--- src/rtl/verinject_pkg.sv ---
// Shared definitions for the fault-injection sequencer: idle output value,
// sequencer state encoding and the canonical 32-bit-cycle request record.
package verinject_pkg;

  // Matches no real bit index, so every injector stays quiet.
  localparam logic [31:0] IDLE_STATE  = 32'hFFFF_FFFF;
  localparam int unsigned REQ_CYCLE_W = 32;

  typedef enum logic [1:0] {
    SEQ_IDLE  = 2'd0,
    SEQ_ARMED = 2'd1,
    SEQ_FIRE  = 2'd2
  } seq_state_e;

  typedef struct packed {
    logic [REQ_CYCLE_W-1:0] cycle;
    logic [31:0]            bit_idx;
  } inj_req_t;

  function automatic logic [31:0] sat_inc32(input logic [31:0] value);
    return (value == 32'hFFFF_FFFF) ? value : value + 32'd1;
  endfunction

endpackage

--- src/rtl/verinject_injection_sequencer_if.sv ---
// Request handshake between a campaign driver (master) and the sequencer (slave).
interface verinject_injection_sequencer_if #(
  parameter int unsigned CYCLE_W = 32
) ();

  logic               req_valid;
  logic               req_ready;
  logic [CYCLE_W-1:0] req_cycle;
  logic [31:0]        req_bit;

  modport master (
    output req_valid,
    output req_cycle,
    output req_bit,
    input  req_ready
  );

  modport slave (
    input  req_valid,
    input  req_cycle,
    input  req_bit,
    output req_ready
  );

endinterface

--- src/rtl/verinject_seq_fifo.sv ---
// Small synchronous FIFO with a combinational head read; push when full and
// pop when empty are ignored.
module verinject_seq_fifo #(
  parameter  int unsigned DEPTH = 4,
  parameter  int unsigned WIDTH = 64,
  localparam int unsigned AW    = $clog2(DEPTH)
) (
  input  logic             clock,
  input  logic             reset,
  input  logic             push,
  input  logic             pop,
  input  logic [WIDTH-1:0] wdata,
  output logic [WIDTH-1:0] rdata,
  output logic             full,
  output logic             empty,
  output logic [AW:0]      count
);

  logic [WIDTH-1:0] mem_q [DEPTH];
  logic [AW:0]      wr_ptr_q, wr_ptr_d;
  logic [AW:0]      rd_ptr_q, rd_ptr_d;
  logic             do_push;
  logic             do_pop;

  // Pointers carry one extra wrap bit so full and empty stay distinguishable.
  assign count   = wr_ptr_q - rd_ptr_q;
  assign empty   = (count == '0);
  assign full    = (count == (AW+1)'(DEPTH));
  assign do_push = push && !full;
  assign do_pop  = pop && !empty;
  assign rdata   = mem_q[rd_ptr_q[AW-1:0]];

  always_comb begin
    // NOTE: every always_comb output gets a default first so no latch is inferred.
    wr_ptr_d = wr_ptr_q;
    rd_ptr_d = rd_ptr_q;
    if (do_push) wr_ptr_d = wr_ptr_q + (AW+1)'(1);
    if (do_pop)  rd_ptr_d = rd_ptr_q + (AW+1)'(1);
  end

  always_ff @(posedge clock) begin
    // NOTE: sequential state uses non-blocking assignments only, so all flops update together.
    if (reset) begin
      wr_ptr_q <= '0;
      rd_ptr_q <= '0;
    end else begin
      wr_ptr_q <= wr_ptr_d;
      rd_ptr_q <= rd_ptr_d;
    end
  end

  // NOTE: storage is deliberately not reset; the pointers alone define which entries are valid.
  always_ff @(posedge clock) begin
    if (do_push) mem_q[wr_ptr_q[AW-1:0]] <= wdata;
  end

endmodule

--- src/rtl/verinject_injection_sequencer.sv ---
// Timed fault-injection sequencer: buffers {cycle, bit} requests and pulses the
// bit index for one cycle when the campaign counter reaches it. Optional
// fired-injection counter is enabled by defining VERINJECT_SEQ_STATS_EN.
module verinject_injection_sequencer
  import verinject_pkg::*;
#(
  parameter int unsigned FIFO_DEPTH = 4,
  parameter int unsigned CYCLE_W    = 32
) (
  input  logic                           clock,
  input  logic                           reset,
  input  logic                           enable,
  verinject_injection_sequencer_if.slave req_if,
  output logic [31:0]                    verinject__injector_state,
  output logic [CYCLE_W-1:0]             cycle_count,
  output logic                           busy,
  output logic                           missed
`ifdef VERINJECT_SEQ_STATS_EN
  ,
  output logic [31:0]                    injections_done
`endif
);

  localparam logic [1:0] ST_IDLE  = SEQ_IDLE;
  localparam logic [1:0] ST_ARMED = SEQ_ARMED;
  localparam logic [1:0] ST_FIRE  = SEQ_FIRE;
  localparam int unsigned CNT_W   = $clog2(FIFO_DEPTH) + 1;

  typedef struct packed {
    logic [CYCLE_W-1:0] cycle;
    logic [31:0]        bit_idx;
  } req_t;

  localparam int unsigned ENTRY_W = $bits(req_t);

  logic [1:0]         state_q, state_d;
  logic [CYCLE_W-1:0] cycle_q, cycle_d;
  logic [31:0]        inj_q, inj_d;
  logic               missed_q, missed_d;

  req_t               push_entry;
  req_t               head;
  logic               fifo_full;
  logic               fifo_empty;
  logic [CNT_W-1:0]   fifo_count;
  logic [CNT_W-1:0]   occ_next;
  logic               push;
  logic               pop;
  logic               fire;

  assign push_entry     = '{cycle: req_if.req_cycle, bit_idx: req_if.req_bit};
  assign push           = req_if.req_valid && !fifo_full;
  assign req_if.req_ready = !fifo_full;

  verinject_seq_fifo #(
    .DEPTH (FIFO_DEPTH),
    .WIDTH (ENTRY_W)
  ) u_fifo (
    .clock (clock),
    .reset (reset),
    .push  (push),
    .pop   (pop),
    .wdata (push_entry),
    .rdata (head),
    .full  (fifo_full),
    .empty (fifo_empty),
    .count (fifo_count)
  );

  // Only the head is examined: equal cycle fires, a passed cycle is dropped.
  always_comb begin
    pop      = 1'b0;
    fire     = 1'b0;
    inj_d    = IDLE_STATE;
    missed_d = missed_q;
    cycle_d  = enable ? cycle_q + CYCLE_W'(1) : cycle_q;
    if (enable && !fifo_empty) begin
      if (head.cycle == cycle_q) begin
        pop   = 1'b1;
        fire  = 1'b1;
        inj_d = head.bit_idx;
      end else if (head.cycle < cycle_q) begin
        pop      = 1'b1;
        missed_d = 1'b1;
      end
    end
  end

  always_comb begin
    occ_next = fifo_count + CNT_W'(push) - CNT_W'(pop);
    if (fire)                 state_d = ST_FIRE;
    else if (occ_next != '0)  state_d = ST_ARMED;
    else                      state_d = ST_IDLE;
  end

  always_ff @(posedge clock) begin
    if (reset) begin
      state_q  <= ST_IDLE;
      cycle_q  <= '0;
      inj_q    <= IDLE_STATE;
      missed_q <= 1'b0;
    end else begin
      state_q  <= state_d;
      cycle_q  <= cycle_d;
      inj_q    <= inj_d;
      missed_q <= missed_d;
    end
  end

  assign verinject__injector_state = inj_q;
  assign cycle_count               = cycle_q;
  assign missed                    = missed_q;
  assign busy                      = (state_q != ST_IDLE) || !fifo_empty;

`ifdef VERINJECT_SEQ_STATS_EN
  logic [31:0] done_q, done_d;

  always_comb begin
    done_d = fire ? sat_inc32(done_q) : done_q;
  end

  always_ff @(posedge clock) begin
    if (reset) done_q <= '0;
    else       done_q <= done_d;
  end

  assign injections_done = done_q;
`else
  // Pulse entry is tracked only when the statistics counter is built in.
  logic unused_fire;
  assign unused_fire = fire;
`endif

endmodule

--- src/flat_wrapper.sv ---
// flat-port wrapper written by rule: the top's interface ports become plain ports
module verinject_injection_sequencer_flat import verinject_pkg::*;
#(
  parameter int unsigned FIFO_DEPTH = 4,
  parameter int unsigned CYCLE_W    = 32
)
  (clock, reset, enable, verinject__injector_state, cycle_count, busy, missed, req_if_req_valid, req_if_req_cycle, req_if_req_bit, req_if_req_ready);
  verinject_injection_sequencer_if #(.CYCLE_W(CYCLE_W)) req_if_i ();
  input  logic clock;
  input  logic reset;
  input  logic enable;
  output logic [31:0] verinject__injector_state;
  output logic [CYCLE_W-1:0] cycle_count;
  output logic busy;
  output logic missed;
  input wire logic [$bits(req_if_i.req_valid)-1:0] req_if_req_valid;
  input wire logic [$bits(req_if_i.req_cycle)-1:0] req_if_req_cycle;
  input wire logic [$bits(req_if_i.req_bit)-1:0] req_if_req_bit;
  output wire logic [$bits(req_if_i.req_ready)-1:0] req_if_req_ready;
  assign req_if_i.req_valid = req_if_req_valid;
  assign req_if_i.req_cycle = req_if_req_cycle;
  assign req_if_i.req_bit = req_if_req_bit;
  assign req_if_req_ready = req_if_i.req_ready;
  verinject_injection_sequencer #(.FIFO_DEPTH(FIFO_DEPTH), .CYCLE_W(CYCLE_W)) u_core (.clock(clock), .reset(reset), .enable(enable), .req_if(req_if_i), .verinject__injector_state(verinject__injector_state), .cycle_count(cycle_count), .busy(busy), .missed(missed));
endmodule
--- config.mk ---
export PLATFORM = asap7
export DESIGN_NAME = verinject_injection_sequencer_flat
export DESIGN_NICKNAME = d
export VERILOG_FILES = /design/src/rtl/verinject_pkg.sv /design/src/rtl/verinject_injection_sequencer_if.sv /design/src/rtl/verinject_seq_fifo.sv /design/src/rtl/verinject_injection_sequencer.sv /design/src/flat_wrapper.sv
export SDC_FILE = /design/constraint.sdc
export NUM_CORES = 1
export LEC_CHECK = 0
export BUFFER_PORTS_ARGS = -buffer_cell BUFx2_ASAP7_75t_R
export CAP_MARGIN = 20
export CORE_UTILIZATION = 25
export CORNER = TC
export CTS_CLUSTER_DIAMETER = 40
export DETAILED_ROUTE_END_ITERATION = 16
export GPL_TIMING_DRIVEN = 0
export HOLD_SLACK_MARGIN = 12.0
export MAX_ROUTING_LAYER = M5
export PLACE_DENSITY_LB_ADDON = 0.3
export SYNTH_ARGS = -nofsm -noshare
export SYNTH_HDL_FRONTEND = slang
export SYNTH_HIERARCHICAL = 1
export SYNTH_MINIMUM_KEEP_SIZE = 0
export SYNTH_SLANG_ARGS = --single-unit
--- constraint.sdc ---
# times in ps, capacitances in fF
create_clock -name clock -period 600 [get_ports clock]
set_input_delay 150 -clock clock [delete_from_list [all_inputs] [get_ports clock]]
set_output_delay 150 -clock clock [all_outputs]
set_load 3 [all_outputs]
After elaboration in Yosys (flattened, before gate mapping)
Memory sizes are Yosys's and may differ from the RTL's. A register that Yosys moved wholly into a read port is not among the register bits.
Cells that the tools add are included.
{"block": "classes", "addsub": 6, "order_cmp": 1, "n_eq_ne": 2, "muxes": 11, "bitwise": 2, "n_reduce_logical": 13}
{"operator": "$add 32x1->32 const B", "count": 1}
{"operator": "$eq 32x32->1", "count": 1}
{"operator": "$lt 32x32->1", "count": 1}
{"operator": "$mux 1", "count": 8}
{"operator": "$add 3x1->3 const B", "count": 2}
{"operator": "$mux 2", "count": 3}
{"operator": "$logic_and 1x1->1", "count": 4}
{"operator": "$add 3x1->3", "count": 1}
{"operator": "$eq 3x3->1 const B", "count": 1}
{"operator": "$logic_not 3->1", "count": 1}
{"operator": "$reduce_and 3->1", "count": 1}
{"operator": "$reduce_bool 3->1", "count": 1}
{"operator": "$reduce_or 3->1", "count": 1}
{"operator": "$sub 3x1->3", "count": 1}
{"operator": "$sub 3x3->3", "count": 1}
{"operator": "$logic_not 1->1", "count": 2}
{"operator": "$not 1->1", "count": 2}
{"operator": "$reduce_bool 2->1", "count": 1}
{"operator": "$reduce_or 2->1", "count": 1}
{"operator": "$logic_or 1x1->1", "count": 1}
{"block": "word_totals", "regBits": 73, "ram_bits": 256, "inputBits": 68, "word_cells": 43, "mem_count": 1}
{"memory": "u_core.u_fifo.mem_q", "words": 4, "width": 64, "read_ports": 1, "rd_clocked_by_memory_dff": 1, "wr": 1, "line_no": "verinject_seq_fifo.sv:19", "source": "logic [WIDTH-1:0] mem_q [DEPTH];"}

Logic depth before layout (Yosys ltp)
Gate-level depths: netlist (run 1).
{"block": "logic_depth", "depth_word": 9, "mapped_depth": 19, "mapped_depth_nobuf": 16}

Cells and area by module
The synthesis (run 1) kept the hierarchy.
{"module": "verinject_seq_fifo", "n_inst": 1, "cells_each": 1561, "area_each_um2": 189.744}
{"module": "verinject_injection_sequencer", "n_inst": 1, "cells_each": 402, "area_each_um2": 50.461}

Worst setup path before layout (run 1)
No wires, ideal clock.
{"block": "synth_path", "kind": "reg-to-reg", "start": "register u_core.u_fifo.rd_ptr_q[0]", "end": "register (tool-made name)", "setup_ps": 6.2, "t_arrival_ps": 589.5, "setup_slack_ps": 4.3, "stages_incl_launch_ff": 20, "path_cell_list": "DFFHQNx1 INVx1 NAND2x1 FAx1 XNOR2x1 XNOR2x1 BUFx6f BUFx2 AND2x2 INVx1 AND4x1 AND4x1 AND3x1 NAND2x1 BUFx2 NAND2x1 INVx1 OR4x1 AND4x1 OA21x2"}
{"element": "from (decl)", "line_no": "verinject_seq_fifo.sv:21", "source": "logic [AW:0] rd_ptr_q, rd_ptr_d;"}
{"element": "from (signal assigned)", "line_no": "verinject_seq_fifo.sv:48", "source": "rd_ptr_q <= rd_ptr_d;"}

==> impl_results.html, run 1 <==
<table>
<tr><th>Metric</th><th>Value</th></tr>
<tr><th colspan="2">Outcome</th></tr>
<tr><td>Run status</td><td>finished, final reports clean</td></tr>
<tr><th colspan="2">Logic synthesis</th></tr>
<tr><td>Yosys cell types</td><td>36</td></tr>
<tr><td>Largest family of logic cells by synthesized area</td><td>compound AO/OA/AOI/OAI gates</td></tr>
<tr><td>Basic-gate share of the synthesized area counting and, or, nand and nor cells</td><td>11.27%</td></tr>
<tr><td>Avg Synthesized Cell Area</td><td>0.1224 µm²</td></tr>
<tr><td>Xor and xnor area share after synthesis</td><td>~2.8%</td></tr>
<tr><td>Cells taking the most area after synthesis</td><td>DFFHQNx1 (40%), OA211x2 (16%), AO21x1 (9.8%), INVx1 (6.2%), AO21x2 (5.1%)</td></tr>
<tr><td>Compound-Gate Fraction of Synth Area</td><td>33.48%</td></tr>
<tr><td>Post-synthesis instance total</td><td>1963</td></tr>
<tr><td>Synthesis Warnings</td><td>34</td></tr>
<tr><td>Proportion of synthesized chip area in sequential cells</td><td>40.18%</td></tr>
<tr><td>Register bit count reported by yosys</td><td>about 330</td></tr>
<tr><td>Adder-cell share of the synthesized area</td><td>0.3581%</td></tr>
<tr><td>Combined area of all synthesized cells</td><td>240.2 µm²</td></tr>
<tr><td>Area fraction of the dominant cell type after synthesis</td><td>roughly two fifths</td></tr>
<tr><td>Leading area contributor after synthesis</td><td>DFFHQNx1</td></tr>
<tr><td>Number of nets produced by synthesis</td><td>2032</td></tr>
<tr><th colspan="2">Clock network</th></tr>
<tr><td>Clock latency on the worst-skew pair</td><td>roughly 95 ps</td></tr>
<tr><td>Root Driver</td><td>BUFx8</td></tr>
<tr><td>Number of buffers created by CTS</td><td>21</td></tr>
<tr><td>Clock slew seen by the registers of the worst setup and hold paths</td><td>17 ps</td></tr>
<tr><td>H-tree lvl count</td><td>1</td></tr>
<tr><td>CTS tree</td><td>built</td></tr>
<tr><td>Maximum count of clock buffers along a single path</td><td>3</td></tr>
<tr><td>Clock Sink Count</td><td>331</td></tr>
<tr><th colspan="2">Critical path</th></tr>
<tr><td>Critical path class</td><td>reg -&gt; reg</td></tr>
<tr><td>Arrival time worst endpoint</td><td>about 670 ps</td></tr>
<tr><td>Kind of end point of the critical path</td><td>flip-flop</td></tr>
<tr><td>Count of cells along the worst register-to-register path</td><td>17</td></tr>
<tr><td>R2R setup slack</td><td>14 ps</td></tr>
<tr><td>Critical-path cell with the highest stage delay</td><td>DFFHQNx1</td></tr>
<tr><td>Terminus of the critical flop-to-flop path</td><td>u_core/u_fifo/rd_ptr_q[1]</td></tr>
<tr><td>Largest stage delay on the critical path</td><td>50 ps</td></tr>
<tr><td>Worst endpoint required time</td><td>687 ps</td></tr>
<tr><td>Largest fanout of any net on the critical path</td><td>10</td></tr>
<tr><td>Startpoint Class</td><td>flip-flop</td></tr>
<tr><td>Cell breakdown of the critical path</td><td>BUFx2, BUFx4f, BUFx4f, NAND2x1, OA211x2, AO21x1, XOR2x2, AND5x1, AND5x1, AND3x2, NAND2x2, BUFx3, NAND2x1, INVx2, OR4x1, AND4x1, OA21x2</td></tr>
<tr><th colspan="2">Place</th></tr>
<tr><td>Last weighted congestion value of the routability-driven placer</td><td>a little over 0.6</td></tr>
<tr><td># port buffers</td><td>134</td></tr>
<tr><td>HPWL after DPL</td><td>5027 µm</td></tr>
<tr><td>Post-Place Cells</td><td>about 2400</td></tr>
<tr><td>DP Worst Slack</td><td>-99.60 ps</td></tr>
<tr><th colspan="2">Floorplanning</th></tr>
<tr><td>Area of the core region</td><td>about 950 µm²</td></tr>
<tr><td>Num ports</td><td>around 140</td></tr>
<tr><td>Number of placement rows</td><td>114</td></tr>
<tr><td>DIE AREA</td><td>1089 µm²</td></tr>
<tr><td>Die Height</td><td>33.00 µm</td></tr>
<tr><td>Starting Density</td><td>~25%</td></tr>
<tr><td>Chip Width</td><td>33.00 µm</td></tr>
<tr><th colspan="2">Layout</th></tr>
<tr><td>Area growth, synth to finish</td><td>11.58%</td></tr>
<tr><td>Net count of the finished layout</td><td>2194</td></tr>
<tr><td>Most frequent standard cell in the layout excluding fill and tap cells</td><td>INVx1</td></tr>
<tr><td>Fraction of final layout cells with drive strength greater than 1</td><td>42.36%</td></tr>
<tr><td>Most frequent cells in the layout</td><td>INVx1 (339), OA211x2 (333), DFFHQNx1 (330), BUFx2 (280), AO21x1 (270)</td></tr>
<tr><td>Ant. Diodes</td><td>0</td></tr>
<tr><td>Filler-free cell count of the finished design</td><td>2425</td></tr>
<tr><th colspan="2">Worst hold path</th></tr>
<tr><td>Count of cells along the worst hold path</td><td>1</td></tr>
<tr><td>Origin of the worst min-delay path</td><td>u_core/missed</td></tr>
<tr><td>Hold/Removal Path Class</td><td>reg -&gt; reg</td></tr>
<tr><td>Worst hold path endpoint</td><td>u_core/missed</td></tr>
<tr><th colspan="2">STA</th></tr>
<tr><td>Hold Vio Cnt, Final</td><td>0</td></tr>
<tr><td>Worst path setup slack after routing</td><td>14.46 ps</td></tr>
<tr><td>TNS Setup</td><td>0 ps</td></tr>
<tr><td>Setup clock skew after layout</td><td>11.43 ps</td></tr>
<tr><td>Final Critical Period</td><td>585.5 ps</td></tr>
<tr><td>Achievable frequency</td><td>roughly 1700 MHz</td></tr>
<tr><td>Worst slew margin relative to its limit</td><td>55.09%</td></tr>
<tr><td>Period Utilization, post-route</td><td>97.59%</td></tr>
<tr><td>Unrepaired setup endpoints after global routing</td><td>no</td></tr>
<tr><td>Final hold slack</td><td>53.77 ps</td></tr>
<tr><td>Transition time of the tightest slew-check pin</td><td>143.7 ps</td></tr>
<tr><td>Final slew viol count</td><td>0</td></tr>
<tr><td>Final setup viols</td><td>0</td></tr>
<tr><th colspan="2">GRT</th></tr>
<tr><td>Overall Global Routing Usage</td><td>a little under 10%</td></tr>
<tr><td>Total grt overflow</td><td>0</td></tr>
<tr><td>Global-route wire length before repair</td><td>9982 µm</td></tr>
<tr><td>Vias in the first global route</td><td>16420</td></tr>
<tr><td>Pin count of the biggest net entering global routing</td><td>22</td></tr>
<tr><th colspan="2">Detailed routing</th></tr>
<tr><td>First DRT Iteration DRCs</td><td>394</td></tr>
<tr><td>Detailed Route WL</td><td>6939 µm</td></tr>
<tr><td>Remaining number of nets flagged by the antenna check after routing</td><td>0</td></tr>
<tr><td>Length of the first detailed-routing pass in iterations</td><td>4</td></tr>
<tr><td>DR vias/cell</td><td>7.455</td></tr>
<tr><td>DR WL/cell</td><td>between 2 and 3 µm</td></tr>
<tr><td>Total via count in the routed design</td><td>18080</td></tr>
<tr><td>DR DRC count</td><td>0</td></tr>
<tr><th colspan="2">Power and ir drop</th></tr>
<tr><td>Total power divided by cell area</td><td>8367 nW/µm²</td></tr>
<tr><td>Leakage</td><td>256.8 nW</td></tr>
<tr><td>Worst IR drop on VDD</td><td>approximately 3400 µV</td></tr>
<tr><th colspan="2">Run</th></tr>
<tr><td>Number of max-cap violations</td><td>0</td></tr>
</table>
area by class of cell:
type,instances,area (µm²)
sequential,331,96.53
buffer,172,14.14
fill,4450,684.4
clock buffer,33,8.194
clock inverter,4,0.3645
inverter,343,15.06
timing repair buffer,140,10.29
tap,286,8.340
multi-input combinational,1116,115.1
synth_stat cells:
| cell type | n |
|---|---|
| AO21x2 | 120 |
| INVx1 | 342 |
| NOR3x1 | 1 |
| BUFx6f | 14 |
| OA22x2 | 1 |
| AOI22x1 | 1 |
| DFFHQNx1 | 331 |
| AO32x1 | 2 |
| FAx1 | 1 |
| AO221x1 | 2 |
| AND2x2 | 26 |
| MAJx2 | 5 |
| AO22x1 | 8 |
| AND5x1 | 3 |
| AO211x2 | 2 |
| XNOR2x2 | 14 |
| NAND2x1 | 79 |
| OR5x1 | 9 |
| OA211x2 | 333 |
| OA21x2 | 10 |
| AO21x1 | 270 |
| BUFx2 | 158 |
| AND2x4 | 1 |
| NOR2x1 | 67 |
| AOI21x1 | 5 |
| AND4x1 | 12 |
| OR4x1 | 11 |
| OAI22x1 | 1 |
| XNOR2x1 | 5 |
| INVx2 | 1 |
| XOR2x2 | 22 |
| OR3x1 | 53 |
| OAI21x1 | 14 |
| BUFx4f | 1 |
| AND3x1 | 24 |
| OR2x2 | 14 |
logic make-up (layout without fill, tap and decap cells):
group,count (synthesis),count (layout)
fa+ha+maj,6,6
buf+inv,516,692
xor+xnor,41,41
compound gates,769,769
simple gates,300,300
flops,331,331
layer usage:
layer | track usage (%) | vias up | routed length [µm]
M5 | 1.363 | 0 | 192
M4 | 1.513 | 128 | 453
M3 | 15.30 | 862 | 3339
M7 | - | - | 0
M1 | - | 6987 | -
M6 | - | 0 | 0
M2 | 17.87 | 10100 | 2954
state kept, by name, indices dropped and copies added (netlist names), named ones only:
name / flops
u_core/cycle_count: 32
u_core/missed: 1
u_core/state_q: 2
u_core/u_fifo/mem_q: 256
u_core/u_fifo/rd_ptr_q: 3
u_core/u_fifo/wr_ptr_q: 3
u_core/verinject__injector_state: 32
per-stage QoR:
step                      power (mW)  area, µm²  utilization [%]
after floorplan                1.630      240.2                -
after global placement         1.722      258.3            27.12
after detailed placement       1.728      258.3            27.12
after CTS                      2.250      267.6            28.10
after global routing           2.309      268.0            28.14
final                          2.243      268.0            28.14
critical path, delay by kind of cell, from the launching register on:
| kind | cells | cell delay [ps] |
|---|---|---|
| and+or+nand+nor | 8 | 246 |
| buffers and inverters | 5 | 142 |
| AOI/OAI and AO/OA | 3 | 90 |
| DFF | 1 | 50 |
| xor gates and xnor gates | 1 | 36 |
power by group:
part / switching (mW) / internal, mW / total (mW)
clock network: 0.245 / 0.286 / 0.531
registers: 0.0964 / 0.987 / 1.08
logic: 0.303 / 0.325 / 0.628
how the worst max path moves through the flow:
stage	from	end	slack, ps
2_1_floorplan	u_core/u_fifo/rd_ptr_q[0]	flip-flop	4
3_3_place_gp	u_core/u_fifo/rd_ptr_q[0]	flip-flop	-100
3_5_place_dp	u_core/u_fifo/rd_ptr_q[0]	flip-flop	-100
4_1_cts	flip-flop	u_core/u_fifo/rd_ptr_q[1]	2
5_1_grt	flip-flop	flip-flop	0.4
6_report	flip-flop	u_core/u_fifo/rd_ptr_q[1]	14
repair_timing:
action | 4_1_cts | 5_1_grt
setup endpoints to repair | 149 | 12
setup buffers | 5 | 1
gates resized for setup | 20 | 14
hold buffers | 0 | 0
pin swaps | 4 | 3
(Power assumes the default switching activity.)
==> run 2: changes to the inputs <==
Settings changed: ABC_AREA set to 1.
==> run 2 against run 1 <==
Net effect:
- global-route usage decreased by 0.86 points
- sequential share of layout area is 4.8 points lower
- flip-flop and latch count unchanged
- non-clock buffer count down 4
- synthesized cell count increased by 18%
- first-iteration DRC count down 36%
- via count rose by 3.0%
- area after synthesis up 19%
- fmax rose by 1.5%
- die area up 18%
- worst hold slack improved by 7.6 ps
- count of clock-buffer cells in the layout shrank 1
==> impl_results.html, run 2 <==
<table>
<tr><th>Metric</th><th>Value</th></tr>
<tr><th colspan="2">Detailed routing</th></tr>
<tr><td>Max layer used</td><td>M5</td></tr>
<tr><td>Detailed Route WL</td><td>7377 µm (+6.3%)</td></tr>
<tr><td>Length of the first detailed-routing pass in iterations</td><td>4 (unchanged)</td></tr>
<tr><td>DR DRC count</td><td>0 (unchanged)</td></tr>
<tr><td>Total via count in the routed design</td><td>18620 (+3.0%)</td></tr>
<tr><td>DR WL/cell</td><td>2.705 µm (-5.5%)</td></tr>
<tr><td>Remaining number of nets flagged by the antenna check after routing</td><td>0 (unchanged)</td></tr>
<tr><td>First DRT Iteration DRCs</td><td>252 (-36%)</td></tr>
<tr><td>M4 routed WL</td><td>396 µm (-13%)</td></tr>
<tr><td>DR vias/cell</td><td>6.828 (-8.4%)</td></tr>
<tr><td>M3 wirelength from detailed routing</td><td>3330 µm (-0.27%)</td></tr>
<tr><td>Wire length the detailed router placed on M2</td><td>3329 µm (+13%)</td></tr>
<tr><th colspan="2">Clock network</th></tr>
<tr><td>Clock Sink Count</td><td>331 (unchanged)</td></tr>
<tr><td>Maximum count of clock buffers along a single path</td><td>3 (unchanged)</td></tr>
<tr><td>Clock latency on the worst-skew pair</td><td>96 ps (about the same)</td></tr>
<tr><td>H-tree lvl count</td><td>1 (unchanged)</td></tr>
<tr><td>CTS hold repair buffers</td><td>0 (unchanged)</td></tr>
<tr><td>Clock slew seen by the registers of the worst setup and hold paths</td><td>18 ps (about the same)</td></tr>
<tr><td>Root Driver</td><td>BUFx8</td></tr>
<tr><td>Number of buffers created by CTS</td><td>22 (+4.8%)</td></tr>
<tr><td>CTS tree</td><td>built</td></tr>
<tr><th colspan="2">Place</th></tr>
<tr><td>HPWL after DPL</td><td>5434 µm (+8.1%)</td></tr>
<tr><td># port buffers</td><td>70 (-48%)</td></tr>
<tr><td>Last weighted congestion value of the routability-driven placer</td><td>0.6046 (-0.58%)</td></tr>
<tr><th colspan="2">Floorplanning</th></tr>
<tr><td>DIE AREA</td><td>1281 µm² (+18%)</td></tr>
<tr><td>Area of the core region</td><td>1130 µm² (+19%)</td></tr>
<tr><td>Number of placement rows</td><td>124 (+8.8%)</td></tr>
<tr><td>Num ports</td><td>135 (unchanged)</td></tr>
<tr><td>Starting Density</td><td>25.27% (+0.048 points)</td></tr>
<tr><td>Chip Width</td><td>35.80 µm (+8.5%)</td></tr>
<tr><td>Die Height</td><td>35.80 µm (+8.5%)</td></tr>
<tr><th colspan="2">Logic synthesis</th></tr>
<tr><td>Leading area contributor after synthesis</td><td>DFFHQNx1</td></tr>
<tr><td>Combined area of all synthesized cells</td><td>285.5 µm² (+19%)</td></tr>
<tr><td>Yosys cell types</td><td>40 (+11%)</td></tr>
<tr><td>Proportion of synthesized chip area in sequential cells</td><td>33.80% (-6.4 points)</td></tr>
<tr><td>Synthesis Warnings</td><td>34 (unchanged)</td></tr>
<tr><td>Most common cell in the synthesized netlist</td><td>NAND2x1</td></tr>
<tr><td>Number of nets produced by synthesis</td><td>2376 (+17%)</td></tr>
<tr><td>Post-synth top flop</td><td>DFFHQNx1</td></tr>
<tr><td>Top post-synthesis cells by count</td><td>NAND2x1 (372), AO21x1 (332), DFFHQNx1 (331), INVx1 (292), NAND3x1 (265)</td></tr>
<tr><td>Register bit count reported by yosys</td><td>331 (unchanged)</td></tr>
<tr><td>Area fraction of the dominant cell type after synthesis</td><td>33.80% (-6.4 points)</td></tr>
<tr><td>Post-synthesis instance total</td><td>2307 (+18%)</td></tr>
<tr><td>Share of synthesized flip-flops with an asynchronous set or reset</td><td>0% (unchanged)</td></tr>
<tr><td>Avg Synthesized Cell Area</td><td>0.1238 µm² (+1.1%)</td></tr>
<tr><td>Cells taking the most area after synthesis</td><td>DFFHQNx1 (34%), NAND3x1 (15%), NAND2x1 (11%), AO21x1 (10%), OAI21x1 (8.9%)</td></tr>
<tr><th colspan="2">GRT</th></tr>
<tr><td>Global-route wire length before repair</td><td>10560 µm (+5.8%)</td></tr>
<tr><td>Overall Global Routing Usage</td><td>8.821% (-0.86 points)</td></tr>
<tr><td>Total grt overflow</td><td>0 (unchanged)</td></tr>
<tr><td>Vias in the first global route</td><td>16990 (+3.5%)</td></tr>
<tr><td>Pin count of the biggest net entering global routing</td><td>22 (unchanged)</td></tr>
<tr><th colspan="2">STA</th></tr>
<tr><td>Final Critical Period</td><td>576.7 ps (-8.813 ps)</td></tr>
<tr><td>Final setup viols</td><td>0 (unchanged)</td></tr>
<tr><td>Worst slew margin relative to its limit</td><td>55.71% (+0.61 points)</td></tr>
<tr><td>Setup clock skew after layout</td><td>10.85 ps (-0.5767 ps)</td></tr>
<tr><td>Hold Vio Cnt, Final</td><td>0 (unchanged)</td></tr>
<tr><td>Period Utilization, post-route</td><td>96.12% (-1.5 points)</td></tr>
<tr><td>Unrepaired setup endpoints after global routing</td><td>no</td></tr>
<tr><td>Transition time of the tightest slew-check pin</td><td>141.7 ps (-1.960 ps)</td></tr>
<tr><td>Final slew viol count</td><td>0 (unchanged)</td></tr>
<tr><td>Final hold slack</td><td>61.32 ps (+7.553 ps)</td></tr>
<tr><td>Achievable frequency</td><td>1734 MHz (+1.5%)</td></tr>
<tr><th colspan="2">Critical path</th></tr>
<tr><td>Kind of end point of the critical path</td><td>output pin</td></tr>
<tr><td>Arrival time worst endpoint</td><td>427 ps (-245 ps)</td></tr>
<tr><td>Worst endpoint required time</td><td>450 ps (-237 ps)</td></tr>
<tr><td>Critical path class</td><td>reg -&gt; out</td></tr>
<tr><td>Largest fanout of any net on the critical path</td><td>10 (unchanged)</td></tr>
<tr><td>Startpoint Class</td><td>flip-flop</td></tr>
<tr><th colspan="2">Run</th></tr>
<tr><td>Number of max-cap violations</td><td>0 (unchanged)</td></tr>
<tr><th colspan="2">Power and ir drop</th></tr>
<tr><td>Reg power frac</td><td>41.3% (-7.0 points)</td></tr>
<tr><td>Internal power contribution</td><td>1.903 mW (+19%)</td></tr>
<tr><td>Worst IR drop on VDD</td><td>3175 µV (-5.2%)</td></tr>
<tr><td>Leakage</td><td>247.0 nW (-3.8%)</td></tr>
<tr><td>Sw Ratio</td><td>36.83% (+8.1 points)</td></tr>
<tr><td>Total power draw</td><td>3.013 mW (+34%)</td></tr>
<tr><td>Relative contribution of the clock network to total power</td><td>18.9% (-4.8 points)</td></tr>
<tr><td>Total net switching power</td><td>1.110 mW (+72%)</td></tr>
<tr><td>Power share of the combinational group</td><td>39.9% (+12 points)</td></tr>
<tr><td>Total power divided by cell area</td><td>9734 nW/µm² (+16%)</td></tr>
<tr><th colspan="2">Layout</th></tr>
<tr><td>Most frequent cells in the layout</td><td>NAND2x1 (371), AO21x1 (332), DFFHQNx1 (331), INVx1 (289), NAND3x1 (265)</td></tr>
<tr><td>Area growth, synth to finish</td><td>8.410%</td></tr>
<tr><td>Ant. Diodes</td><td>0 (unchanged)</td></tr>
<tr><td>Fraction of final layout cells with drive strength greater than 1</td><td>18.17% (-24 points)</td></tr>
<tr><td>Largest register FFs</td><td>256 (unchanged)</td></tr>
<tr><td>Most frequent standard cell in the layout excluding fill and tap cells</td><td>NAND2x1</td></tr>
<tr><td>Net count of the finished layout</td><td>2472 (+13%)</td></tr>
<tr><th colspan="2">Worst hold path</th></tr>
<tr><td>Hold/Removal Path Class</td><td>reg -&gt; reg</td></tr>
<tr><th colspan="2">Outcome</th></tr>
<tr><td>Run status</td><td>finished, final reports clean</td></tr>
</table>
[run 2: cell types whose count changed in the layout (fill, tap and decap cells not counted), sizes merged, moves of 11 or more]
cell	delta
AO21	-58
AOI21	+24
INV	-41
NAND2	+298
NAND3	+266
OA211	-333
OAI21	+203
OR2	-12
OR3	-11
[run 2: layer usage]
metal | up-vias | GRT usage (%)
M1 | 7568 | -
M2 | 10360 | 17.07
M3 | 570 | 12.83
M4 | 121 | 1.244
M5 | 0 | 1.968
M6 | 0 | -
M7 | - | -
[run 2: area by class of cell]
class / instances / area, µm²
Inverter: 302 / 13.43
Multi-Input combinational cell: 1438 / 157.4
Clock buffer: 32 / 8.704
Timing Repair Buffer: 72 / 5.278
Tap cell: 311 / 9.069
Buffer: 236 / 18.44
Clock inverter: 5 / 0.7290
Fill cell: 5229 / 820.4
Sequential cell: 331 / 96.52
[run 2: power by group through the flow]
stage / combinational [mW] / sequential, mW / clock [mW]
floorplan: 1.07 / 1.25 / 0
global placement: 1.20 / 1.27 / 0
detailed placement: 1.20 / 1.27 / 0
CTS: 1.21 / 1.25 / 0.576
global route: 1.27 / 1.26 / 0.594
finish: 1.20 / 1.24 / 0.569
[run 2: what timing repair did]
item,4_1_cts,5_1_grt
hold endpoints to repair,0,0
endpoints found under the setup margin,169,1
gates resized for setup,5,3
cloned,0,0
pin swaps,0,0
setup buffers,2,0
[run 2: worst paths after layout]
check / startpoint / to / slack, ps / depth (start not counted)
setup / recovery: u_core/u_fifo/wr_ptr_q[0] / req_if_req_ready / 23 / 11
hold / removal: u_core/u_fifo/mem_q[3][48] / u_core/u_fifo/mem_q[3][48] / 61 / 2
setup reg to reg: u_core/u_fifo/wr_ptr_q[0] / u_core/u_fifo/mem_q[2][39] / 60 / 18
hold reg to reg: u_core/u_fifo/mem_q[3][48] / u_core/u_fifo/mem_q[3][48] / 61 / 2
[run 2: logic make-up (layout without fill, tap and decap cells)]
kind of cell | count (synthesis) | in the layout | synth area share (%)
simple gates | 802 | 802 | 31.88
flops | 331 | 331 | 33.80
xor+xnor | 25 | 25 | 1.425
compound gates | 604 | 604 | 21.45
fa+ha+maj | 7 | 7 | 0.3472
buf+inv | 538 | 647 | 11.10
[run 2: stage by stage]
stage | util (%) | TNS (ps) | instance area, µm² | setup slack [ps] | cells
floorplan | - | 0 | 285.5 | 71.95 | 2307
global placement | 26.52 | -408.1 | 299.7 | -8.932 | 2688
detailed placement | 26.52 | -473.1 | 299.7 | -9.386 | 2688
CTS | 27.39 | 0 | 309.5 | 1.239 | 2727
global route | 27.39 | 0 | 309.5 | 3.538 | 2727
finish | 27.39 | 0 | 309.5 | 23.28 | 2727
[run 2: worst max-delay path, stage by stage (launching register included)]
cell and delay [ps]:
DFFHQNx1 49, BUFx3 28, NAND2x1 20, FAx1 23, XOR2x2 44, XOR2x2 40
NAND2x2 19, BUFx6f 24, BUFx6f 27, INVx2 15, INVx1 13, BUFx2 24
==> run 3: changes to the inputs <==
Settings changed: CORE_ASPECT_RATIO set to 0.7, CORE_UTILIZATION 25 to 30, CTS_CLUSTER_SIZE set to 10.
==> run 3 against run 2 <==
Net effect:
- fmax fell by 0.14%
- register-to-register slack got worse by 11 ps
- critical path depth did not move
- clock skew fell by 2.1 ps
- count of clock-buffer cells in the layout rose by 8
- die area fell by 16%
- critical endpoint unchanged
==> impl_results.html, run 3 (synthesized netlist as in run 2, its figures left out) <==
<table>
<tr><th>Metric</th><th>Value</th></tr>
<tr><th colspan="2">Critical path</th></tr>
<tr><td>Kind of end point of the critical path</td><td>output pin</td></tr>
<tr><td>Kind of cell adding the most delay to the critical path</td><td>buffers and inverters</td></tr>
<tr><td>Critical path class</td><td>reg -&gt; out</td></tr>
<tr><td>Worst endpoint required time</td><td>450 ps (about the same)</td></tr>
<tr><td>Startpoint Class</td><td>flip-flop</td></tr>
<tr><td>Buf/Inv on CP</td><td>6 (unchanged)</td></tr>
<tr><td>Largest fanout of any net on the critical path</td><td>10 (unchanged)</td></tr>
<tr><td>Arrival time worst endpoint</td><td>428 ps (about the same)</td></tr>
<tr><td>Cell breakdown of the critical path</td><td>BUFx3, NAND2x1, FAx1, XOR2x2, XOR2x2, NAND2x2, BUFx4f, BUFx6f, INVx1, INVx1, BUFx2</td></tr>
<tr><td>Critical-path cell with the highest stage delay</td><td>DFFHQNx1</td></tr>
<tr><td>Largest stage delay on the critical path</td><td>47 ps (-2 ps)</td></tr>
<tr><th colspan="2">Floorplanning</th></tr>
<tr><td>Area of the core region</td><td>944.6 µm² (-16%)</td></tr>
<tr><td>DIE AREA</td><td>1081 µm² (-16%)</td></tr>
<tr><td>Die Height</td><td>27.81 µm (-22%)</td></tr>
<tr><td>Starting Density</td><td>30.23% (+5.0 points)</td></tr>
<tr><td>Number of placement rows</td><td>95 (-23%)</td></tr>
<tr><td>Num ports</td><td>135 (unchanged)</td></tr>
<tr><td>Chip Width</td><td>38.87 µm (+8.6%)</td></tr>
<tr><th colspan="2">Outcome</th></tr>
<tr><td>Run status</td><td>finished, final reports clean</td></tr>
<tr><th colspan="2">Run</th></tr>
<tr><td>Number of max-cap violations</td><td>0 (unchanged)</td></tr>
<tr><th colspan="2">Place</th></tr>
<tr><td>Cell area after placement</td><td>297.6 µm² (-0.71%)</td></tr>
<tr><td>DP Worst Slack</td><td>2.493 ps (+11.88 ps)</td></tr>
<tr><td>HPWL after DPL</td><td>5371 µm (-1.2%)</td></tr>
<tr><td>Last weighted congestion value of the routability-driven placer</td><td>0.6090 (+0.73%)</td></tr>
<tr><td># port buffers</td><td>70 (unchanged)</td></tr>
<tr><th colspan="2">STA</th></tr>
<tr><td>Achievable frequency</td><td>1732 MHz (-0.14%)</td></tr>
<tr><td>Worst slew margin relative to its limit</td><td>51.41% (-4.3 points)</td></tr>
<tr><td>Setup clock skew after layout</td><td>8.732 ps (-2.119 ps)</td></tr>
<tr><td>Hold Vio Cnt, Final</td><td>0 (unchanged)</td></tr>
<tr><td>Final setup viols</td><td>0 (unchanged)</td></tr>
<tr><td>Unrepaired setup endpoints after global routing</td><td>no</td></tr>
<tr><td>Worst path setup slack after routing</td><td>22.49 ps (-0.7848 ps)</td></tr>
<tr><td>Final slew viol count</td><td>0 (unchanged)</td></tr>
<tr><td>Period Utilization, post-route</td><td>96.25% (+0.13 points)</td></tr>
<tr><td>Final Critical Period</td><td>577.5 ps (+0.7848 ps)</td></tr>
<tr><td>Transition time of the tightest slew-check pin</td><td>155.5 ps (+13.75 ps)</td></tr>
<tr><td>TNS Setup</td><td>0 ps (unchanged)</td></tr>
<tr><th colspan="2">Layout</th></tr>
<tr><td>Net count of the finished layout</td><td>2489 (+0.69%)</td></tr>
<tr><td>Most frequent standard cell in the layout excluding fill and tap cells</td><td>NAND2x1</td></tr>
<tr><td>Fraction of final layout cells with drive strength greater than 1</td><td>18.37% (+0.20 points)</td></tr>
<tr><td>Register Area</td><td>96.52 µm² (unchanged)</td></tr>
<tr><td>Area taken by multi-input logic gates</td><td>157.4 µm² (unchanged)</td></tr>
<tr><td>Largest register FFs</td><td>256 (unchanged)</td></tr>
<tr><td>Ant. Diodes</td><td>0 (unchanged)</td></tr>
<tr><td>Fill count</td><td>4360 (-17%)</td></tr>
<tr><td>Fraction of the core area covered by cells at the end of the flow</td><td>32.88% (+5.5 points)</td></tr>
<tr><td>Most frequent cells in the layout</td><td>NAND2x1 (371), AO21x1 (332), DFFHQNx1 (331), INVx1 (290), NAND3x1 (265)</td></tr>
<tr><td>Area growth, synth to finish</td><td>8.762%</td></tr>
<tr><td>Post-Layout Inst Area</td><td>310.6 µm² (+0.32%)</td></tr>
<tr><th colspan="2">GRT</th></tr>
<tr><td>Total grt overflow</td><td>0 (unchanged)</td></tr>
<tr><td>Global-route wire length before repair</td><td>10370 µm (-1.8%)</td></tr>
<tr><td>Vias in the first global route</td><td>17860 (+5.1%)</td></tr>
<tr><td>Pin count of the biggest net entering global routing</td><td>11 (-50%)</td></tr>
<tr><td>Overall Global Routing Usage</td><td>9.955% (+1.1 points)</td></tr>
<tr><th colspan="2">Detailed routing</th></tr>
<tr><td>M4 routed WL</td><td>473 µm (+19%)</td></tr>
<tr><td>M3 wirelength from detailed routing</td><td>3132 µm (-5.9%)</td></tr>
<tr><td>DR DRC count</td><td>0 (unchanged)</td></tr>
<tr><td>Length of the first detailed-routing pass in iterations</td><td>4 (unchanged)</td></tr>
<tr><td>Total via count in the routed design</td><td>19230 (+3.2%)</td></tr>
<tr><td>DR vias/cell</td><td>7.225 (+5.8%)</td></tr>
<tr><td>Detailed Route WL</td><td>6972 µm (-5.5%)</td></tr>
<tr><td>DR WL/cell</td><td>2.620 µm (-3.1%)</td></tr>
<tr><td>Remaining number of nets flagged by the antenna check after routing</td><td>0 (unchanged)</td></tr>
<tr><td>First DRT Iteration DRCs</td><td>301 (+19%)</td></tr>
<tr><td>Wire length the detailed router placed on M2</td><td>3168 µm (-4.8%)</td></tr>
<tr><th colspan="2">Clock network</th></tr>
<tr><td>Root Driver</td><td>BUFx8</td></tr>
<tr><td>Maximum count of clock buffers along a single path</td><td>3 (unchanged)</td></tr>
<tr><td>H-tree lvl count</td><td>2 (+1)</td></tr>
<tr><td>CTS hold repair buffers</td><td>0 (unchanged)</td></tr>
<tr><td>Number of buffers created by CTS</td><td>39 (+77%)</td></tr>
<tr><td>Clock Sink Count</td><td>331 (unchanged)</td></tr>
<tr><td>Clock latency on the worst-skew pair</td><td>94 ps (-2 ps)</td></tr>
<tr><td>Clock slew seen by the registers of the worst setup and hold paths</td><td>12 ps (-7 ps)</td></tr>
<tr><td>CTS tree</td><td>built</td></tr>
<tr><th colspan="2">Power and ir drop</th></tr>
<tr><td>Total power divided by cell area</td><td>10160 nW/µm² (+4.3%)</td></tr>
<tr><td>Leakage</td><td>251.9 nW (+2.0%)</td></tr>
<tr><td>Worst IR drop on VDD</td><td>3247 µV (+2.3%)</td></tr>
<tr><th colspan="2">Worst hold path</th></tr>
<tr><td>Hold/Removal Path Class</td><td>reg -&gt; reg</td></tr>
</table>
==> run 3: cell types whose count changed in the layout (fill, tap and decap cells not counted), moves of 2 or more <==
cell / delta
BUFx8: +2
BUFx16f: +14
INVx5: -3
INVx8: +3
BUFx10: -5
==> run 3: path summary, 6_finish.rpt <==
path	startpoint	end	slack [ps]	cells past startpoint
setup / recovery	u_core/u_fifo/wr_ptr_q[0]	req_if_req_ready	22	11
hold / removal	u_core/u_fifo/mem_q[3][18]	u_core/u_fifo/mem_q[3][18]	62	2
setup reg to reg	u_core/u_fifo/wr_ptr_q[0]	flip-flop	49	18
hold reg to reg	u_core/u_fifo/mem_q[3][18]	u_core/u_fifo/mem_q[3][18]	62	2
==> run 3: worst reg2reg max path, stage by stage (launching register included) <==
cell and delay [ps]:
DFFHQNx1 47, BUFx3 28, NAND2x1 21, FAx1 22
XOR2x2 44, XOR2x2 39, NOR2x1 38, INVx1 26
NAND2x1 35, NOR3x1 19, AND3x1 20, NAND2x1 17
NOR2x2 18, NAND2x2 32, OAI21x1 33, BUFx2 40
INVx1 22, OAI21x1 18, AOI21x1 15
==> run 3: area by class of cell <==
type,instances,area share [%]
buffer,236,5.930
clock buffer,40,3.817
clock inverter,4,0.2441
inverter,302,4.319
multi-input combinational,1438,50.68
sequential,331,31.08
tap,238,2.235
timing repair buffer,72,1.700
==> run 3: repair_timing <==
action                                  4_1_cts  5_1_grt
gates resized for setup                       5        2
setup buffers                                 2        0
pin swaps                                     0        0
endpoints found under the setup margin       13        1
==> run 3: power by group <==
| group | total (mW) | switching (mW) | internal, mW |
|---|---|---|---|
| combinational | 1.20 | 0.718 | 0.481 |
| clock | 0.699 | 0.279 | 0.420 |
| sequential | 1.26 | 0.137 | 1.12 |
| total | 3.15 | 1.13 | 2.02 |
==> run 3: per-layer routing <==
layer  vias up  share of wire, %  GRT usage, %
M1        7587                 -             -
M3         742                45         14.45
M2       10740                45         19.53
M4         160               6.8         1.869
M6           0                 0             -
M7           -                 0             -
M5           0               2.8         1.470
==> run 3: through the flow <==
step | hold WS (ps) | std cells | total power [mW]
after floorplan | 59.92 | 2307 | 2.321
after global placement | 60.92 | 2615 | 2.452
after detailed placement | 61.80 | 2615 | 2.473
after CTS | 62.08 | 2661 | 3.170
after global routing | 63.57 | 2661 | 3.267
final | 62.03 | 2661 | 3.154
